===== src/rtl/dcache_controller.sv =====
// dcache_controller: 2-way, 16-set write-back data cache controller.
// Drives an external tag/data SRAM and a line-wide memory port.
module dcache_controller (
   input  logic         clk_i,
   input  logic         rst_i,
   input  logic         cpu_req_i,
   input  logic         cpu_write_i,
   input  logic [31:0]  cpu_addr_i,
   input  logic [31:0]  cpu_data_i,
   output logic [31:0]  cpu_data_o,
   output logic         cpu_stall_o,
   output logic         sram_enable_o,
   output logic         sram_write_o,
   output logic [3:0]   sram_addr_o,
   output logic [24:0]  sram_tag_o,
   output logic [255:0] sram_data_o,
   input  logic [24:0]  sram_tag_i,
   input  logic [255:0] sram_data_i,
   input  logic         sram_hit_i,
   output logic         mem_enable_o,
   output logic         mem_write_o,
   output logic [31:0]  mem_addr_o,
   output logic [255:0] mem_data_o,
   input  logic [255:0] mem_data_i,
   input  logic         mem_ack_i,
   output logic [15:0]  hit_cnt_o,
   output logic [15:0]  miss_cnt_o
);

   typedef enum logic [2:0] {
      IDLE,
      MISS,
      WBACK,
      REFILL,
      FILL
   } state_t;

   state_t         state_q;
   state_t         state_d;
   logic [22:0]    victim_tag_q;
   logic [255:0]   victim_data_q;
   logic [255:0]   refill_q;
   logic [22:0]    tag;
   logic [3:0]     idx;
   logic [2:0]     word;
   logic           hit_now;
   logic           miss_now;
   logic [255:0]   merged;
   logic           addr_unused;

   assign tag  = cpu_addr_i[31:9];
   assign idx  = cpu_addr_i[8:5];
   assign word = cpu_addr_i[4:2];
   assign addr_unused = ^cpu_addr_i[1:0];

   assign hit_now  = (state_q == IDLE) && cpu_req_i && sram_hit_i;
   assign miss_now = (state_q == IDLE) && cpu_req_i && !sram_hit_i;

   // Kept out of the FSM block so SRAM hit logic never loops back on itself
   assign sram_enable_o = (state_q != IDLE) || cpu_req_i;
   assign sram_addr_o   = idx;
   assign cpu_data_o    = sram_data_i[{word, 5'b0} +: 32];

   always_comb begin
      merged = sram_data_i;
      merged[{word, 5'b0} +: 32] = cpu_data_i;
   end

   always_comb begin
      state_d      = state_q;
      cpu_stall_o  = 1'b1;
      sram_write_o = 1'b0;
      sram_tag_o   = {2'b10, tag};
      sram_data_o  = sram_data_i;
      mem_enable_o = 1'b0;
      mem_write_o  = 1'b0;
      mem_addr_o   = {tag, idx, 5'b0};
      mem_data_o   = victim_data_q;
      unique case (state_q)
         IDLE: begin
            cpu_stall_o = miss_now;
            if (hit_now && cpu_write_i) begin
               sram_write_o = 1'b1;
               sram_tag_o   = {2'b11, tag};
               sram_data_o  = merged;
            end
            if (miss_now) state_d = MISS;
         end
         MISS: begin
            if (sram_tag_i[24] && sram_tag_i[23]) state_d = WBACK;
            else                                  state_d = REFILL;
         end
         WBACK: begin
            mem_enable_o = 1'b1;
            mem_write_o  = 1'b1;
            mem_addr_o   = {victim_tag_q, idx, 5'b0};
            if (mem_ack_i) state_d = REFILL;
         end
         REFILL: begin
            mem_enable_o = 1'b1;
            if (mem_ack_i) state_d = FILL;
         end
         FILL: begin
            sram_write_o = 1'b1;
            sram_data_o  = refill_q;
            state_d      = IDLE;
         end
         default: state_d = IDLE;
      endcase
   end

   always_ff @(posedge clk_i or posedge rst_i) begin
      if (rst_i) begin
         state_q       <= IDLE;
         victim_tag_q  <= '0;
         victim_data_q <= '0;
         refill_q      <= '0;
         hit_cnt_o     <= '0;
         miss_cnt_o    <= '0;
      end else begin
         state_q <= state_d;
         if (state_q == MISS) begin
            victim_tag_q  <= sram_tag_i[22:0];
            victim_data_q <= sram_data_i;
         end
         if (state_q == REFILL && mem_ack_i) refill_q <= mem_data_i;
         if (hit_now && hit_cnt_o != 16'hFFFF)
            hit_cnt_o <= hit_cnt_o + 16'd1;
         if (miss_now && miss_cnt_o != 16'hFFFF)
            miss_cnt_o <= miss_cnt_o + 16'd1;
      end
   end

endmodule


===== config.mk =====
export PLATFORM = asap7
export DESIGN_NAME = dcache_controller
export DESIGN_NICKNAME = d
export VERILOG_FILES = /design/src/rtl/dcache_controller.sv
export SDC_FILE = /design/constraint.sdc
export NUM_CORES = 2
export LEC_CHECK = 0
export BUFFER_PORTS_ARGS = -buffer_cell BUFx2_ASAP7_75t_R
export CAP_MARGIN = 10
export CORE_AREA = 1.5 1.5 41.4 41.6
export CORNER = TC
export CTS_CLUSTER_DIAMETER = 40
export DETAILED_ROUTE_END_ITERATION = 10
export DIE_AREA = 0 0 42.9 43.1
export PLACE_DENSITY_LB_ADDON = 0.1
export SYNTH_ARGS = -nofsm -noshare
export SYNTH_HDL_FRONTEND = slang
export SYNTH_SLANG_ARGS = --single-unit
export TNS_END_PERCENT = 1

===== constraint.sdc =====
# times in ps, capacitances in fF
create_clock -name clk_i -period 2140 [get_ports clk_i]
set_clock_uncertainty 15 [all_clocks]
set_input_delay 0 -clock clk_i [delete_from_list [all_inputs] [get_ports clk_i]]
set_output_delay 0 -clock clk_i [all_outputs]
set_load 2 [all_outputs]

==> Word-level counts from Yosys, hierarchy flattened <==
Cells that the tools add are included.
{ "word_totals": {"ff_bits": 570, "in_bits": 607, "out_inout_bits": 642, "elab_cells": 51} }
{ "op_classes": {"add_sub_neg": 3, "n_eq_ne": 9, "n_shift": 3, "n_mux": 16, "reduce_logical": 14} }
{ "ops": {"columns": ["cell", "count"], "rows": [
  ["$pmux W256 S2", 1],
  ["$bwmux W256", 1],
  ["$mux W256", 1],
  ["$shift A32 B10 Y256 const A", 1],
  ["$shiftx A256 B9 Y32", 1],
  ["$shiftx A32 B10 Y256", 1],
  ["$mux W24", 2],
  ["$add A16 B1 Y16 const B", 2],
  ["$mux W32", 1],
  ["$ne A16 B16 Y1 const B", 2],
  ["$pmux W3 S4", 1],
  ["$neg A8 Y10", 1],
  ["$mux W3", 3],
  ["$logic_and A1 B1 Y1", 8],
  ["$eq A3 B2 Y1 const B", 2],
  ["$ne A2 B2 Y1 const B", 3],
  ["$mux W1", 5],
  ["$eq A3 B1 Y1 const B", 1],
  ["$eq A3 B3 Y1 const B", 1],
  ["$logic_not A3 Y1", 1],
  ["$reduce_and A3 Y1", 1],
  ["$reduce_bool A3 Y1", 1],
  ["$pmux W1 S2", 1],
  ["$reduce_or A2 Y1", 1],
  ["other kinds (2)", 2]
]} }

==> Logic depth before layout (Yosys ltp) <==
{ "logic_depth": {"depth_word": 6, "depth_mapped": 8, "depth_no_buf": 5} }

==> Worst setup path before layout <==
OpenSTA, ideal clock, no wires.
{ "synth_timing": {"kind": "register to register", "from": "register hit_cnt_o[1]", "to": "register hit_cnt_o[15]", "t_arrival_ps": 271.2, "slack_ps": 1825.3, "path_stages_with_launch": 7, "period_less_slack_ps": 314.7, "path_cell_list": "DFFASRHQNx1 > OR4x1 > OR3x1 > BUFx3 > OR3x1 > OR4x1 > NAND2x1"} }
{ "synth_via": {"elab_chain_cells": 2, "word_cells_on_any_way": 3, "classes_between": "add/sub (1); eq/ne (1); reduce/logical (1)"} }
{ "synth_lines": {"columns": ["element", "line", "rtl"], "rows": [
  ["start, declared", "26", "output logic [15:0] hit_cnt_o,"],
  ["start signal, assigned", "128", "hit_cnt_o <= hit_cnt_o + 16'd1;"],
  ["branches (longest 2 deep; another with $add A16 B1 Y16)", null, null]
]} }
Several ways; the timed one is not identified.
A chain may end at the register's enable or synchronous reset.

==> Worst setup path after layout <==
{ "layout_timing": {"from": "register state_q[0]", "to": "output port sram_data_o[18]"} }
{ "layout_via": {"elab_chain_cells": 6, "word_cells_on_any_way": 7, "classes_between": "eq/ne (1); mux (2); reduce/logical (4)"} }
{ "layout_lines": {"columns": ["element", "line", "rtl"], "rows": [
  ["start, declared", "38", "state_t state_q;"],
  ["start signal, assigned", "121", "state_q <= state_d;"],
  ["$logic_not A3 Y1", "56, 79", null],
  ["$logic_and A1 B1 Y1 (2 in a row)", "56", "assign hit_now = (state_q == IDLE) && cpu_req_i && sram_hit_i;"],
  ["$logic_and A1 B1 Y1", "82", "if (hit_now && cpu_write_i) begin"],
  ["$mux W256", "82", null],
  ["$pmux W256 S2 *", "79", "unique case (state_q)"],
  ["end, declared", "16", "output logic [255:0] sram_data_o,"]
]} }
Every way passes the cells marked *; elsewhere a longest branch is shown, timed or not.

==> reports/metrics.yaml <==
outcome:
  status: "finished with violations"
  violations: "negative hold slack, max-slew violations"
setup_path:
  critical_path_class: "flop to primary output"
  cp.required_ps: 2125
  critPathSlowestCell: "DFFASRHQNx1"
  path_cells: "AND2x2, AND2x2, BUFx3, BUFx3, AO221x1, BUFx2"
  cpPeakStageDelay_ps: 104
  crit_arrival_ps: 725
  path_max_fanout: 54
  start_kind: "flop"
  endpoint_kind: "primary output"
  r2r_setup_slack_ps: 1422
clock_tree:
  clk_pin_slew_ps: 16
  clockBufferDepth: 3
  cts_resized: 0
  htreeDepth: 2
  cts_hold_buf: 1124
  cts_made_buffers: 37
  cts.sink_count: 570
  postCtsSetupBuffers: 0
  worstSkewPairLatency_ps: 101
  ctsRootBufferMaster: "BUFx8"
  cts_tree: "built"
worst_hold_path:
  hp-class: "input pin to flop"
route:
  routed_wl_mm: 28.4
  viasPerCell: 7.24
  firstDrtPassIters: 5
  avgRoutedWirePerCell_um: 3.51
  route.detailed.drc: 0
  drt_iter0_markers: 1348
  vias: 58500
  ant_nets: 0
layout:
  antenna_cells: 0
  fin_util_pct: 49.8
  nNetsFinal: 8283
  drive_above_1_share_pct: 64.1
  synthToLayoutAreaGrowth_pct: 61.3
timing:
  worstMarginPinSlew_ps: 376
  max_freq_mhz: 1350
  final_hold_viol_count: 338
  holdWs_ps: -44.7
  setup_violations: 0
  fin_crit_sh_pct: 34.6
  rsz0062_at_grt: "no"
  fin_tns_setup_ps: 0
  fin_crit_ps: 740
  maxSlewViolCount: 72
  slew-limit-headroom_pct: -17.6
floorplan:
  die_area_mm2: 0.00185
  core_mm2: 0.00159
  num_rows: 148
  die_h_um: 43.1
  initial_core_util_pct: 30.9
  ios: 1249
  dieWidth_um: 42.9
place:
  io_buffers: 1228
  place_congestion: 0.615
  dp_hpwl_mm: 19.8
logic_synthesis:
  synth-seq-cells: 570
  syn_avg_cell_area_um2: 0.135
  ys_warn_count: 1
  synth_ff_type: "DFFASRHQNx1"
  synthesis.area_um2: 492
  yosysSeqAreaShare_pct: 43.9
  synth.area.top_cells: "DFFASRHQNx1, OA21x2, NAND2x1"
  async_reset_ff_share_pct: 100
  synth_top_area_cell: "DFFASRHQNx1"
  synth_cell_types: 35
  yosysTopAreaCellShare_pct: 43.9
  synth_cells: 3647
grt:
  grt_pass1_vias: 43500
  grt_pass1_wl_mm: 35.1
  grt_start_max_net_pins: 132
  grtUsageTotal_pct: 16.7
  overflow: 0
power:
  p_leak_nw: 622
  power.density_mw_per_mm2: 2690
  irDropWorstVdd_v: 0.000798
run:
  drv_cap: 0
-- power by group --
group,internal [mW],total (mW),switching (mW)
Sequential,0.554,0.644,0.0897
Clock,0.139,0.264,0.125
Combinational,0.649,1.22,0.574
Total,1.34,2.13,0.788
-- stage by stage --
step	area, um2	instances	power, mW	worst slack (ps)
floorplan	517	4221	1.32	531
global placement	597	5535	1.59	1489
detailed placement	597	5536	1.59	1481
CTS	694	6725	2.00	1410
global route	793	8073	2.19	1390
finish	793	8073	2.13	1400
-- synthesized netlist by cell type (all sizes together), types with 2 or more instances --
| master | count |
|---|---|
| NOR2 | 34 |
| NOR3 | 3 |
| AOI21 | 3 |
| INV | 533 |
| XNOR2 | 23 |
| OAI21 | 7 |
| OR2 | 239 |
| AO22 | 29 |
| OA22 | 24 |
| DFFASRHQN | 570 |
| OA21 | 564 |
| AND5 | 3 |
| OR5 | 10 |
| AO221 | 139 |
| AND2 | 142 |
| AO222 | 128 |
| NAND2 | 337 |
| OR3 | 43 |
| AND3 | 204 |
| OR4 | 18 |
| BUF | 328 |
| AO21 | 260 |
| NAND3 | 2 |
-- registers in the layout, summed over array words and instances, names as in the netlist --
register and count:
hit_cnt_o 16, mem_data_o 256, victim_tag_q 23, refill_q 256, state_q 3, miss_cnt_o 16
-- worst max-delay path, delay by kind of cell (launching register included) --
kind                   cells  cell delay [ps]
AOI/OAI and AO/OA          1               59
buffers and inverters      3              197
and+or+nand+nor            2              187
DFF                        1              104
-- per-layer routing --
metal	up-vias	GRT usage (%)	wire length, um
M7	-	0.347	65
M6	12	0.0663	26
M5	29	6.53	1860
M4	1077	8.55	4230
M3	5518	32.1	13100
M2	32100	34.8	9090
M1	19800	-	-
-- final timing paths --
path,startpoint,endpoint,cells past startpoint
hold reg to reg,miss_cnt_o[15],miss_cnt_o[15],1
setup / recovery,state_q[0],sram_data_o[18],6
setup reg to reg,state_q[2],mem_data_o[207],7
hold / removal,sram_tag_i[24],state_q[0],5
max in group asynchronous,rst_i,refill_q[230],8
min in group asynchronous,rst_i,mem_data_o[221],7
-- layout by cell type (no fill, tap or decap), types with 4 or more instances in the layout --
cell | netlist | routed
OR4x1 | 18 | 18
OR3x1 | 43 | 42
OR2x2 | 239 | 239
OA21x2 | 564 | 564
BUFx2 | 313 | 3706
OAI21x1 | 7 | 7
BUFx3 | 7 | 33
AND2x2 | 140 | 140
AO21x1 | 260 | 260
NAND2x1 | 337 | 337
DFFASRHQNx1 | 570 | 570
AO22x1 | 29 | 29
NOR2x1 | 34 | 34
AND3x1 | 202 | 202
BUFx10 | 0 | 7
BUFx6f | 8 | 10
INVx1 | 532 | 528
BUFx16f | 0 | 32
XNOR2x2 | 22 | 22
AO222x2 | 128 | 128
AO221x1 | 139 | 139
TIELOx1 | 1 | 5
OA22x2 | 24 | 24
INVx3 | 0 | 4
BUFx8 | 0 | 13
TIEHIx1 | 1 | 571
OR5x1 | 10 | 10
-- cell families after synthesis --
kind of cell           count (synthesis)  share of synthesized area, %
AO/OA/AOI/OAI                       1155                          26.8
XOR/XNOR                              23                         0.753
buffers and inverters                861                          9.75
flip-flops                           570                          43.9
other                                  2                        0.0178
AND/OR/NAND/NOR                     1036                          18.8
-- final cells by class --
type	instances	area [um2]
multi-input cells	2214	228
well taps	371	10.8
flip-flops and latches	570	216
tie cells	576	25.2
clock buffers	59	14.3
repair buffers	3744	275
clock inverters	6	0.496
fillers	8968	799
inverters	533	23.5
(Power assumes the default switching activity.)
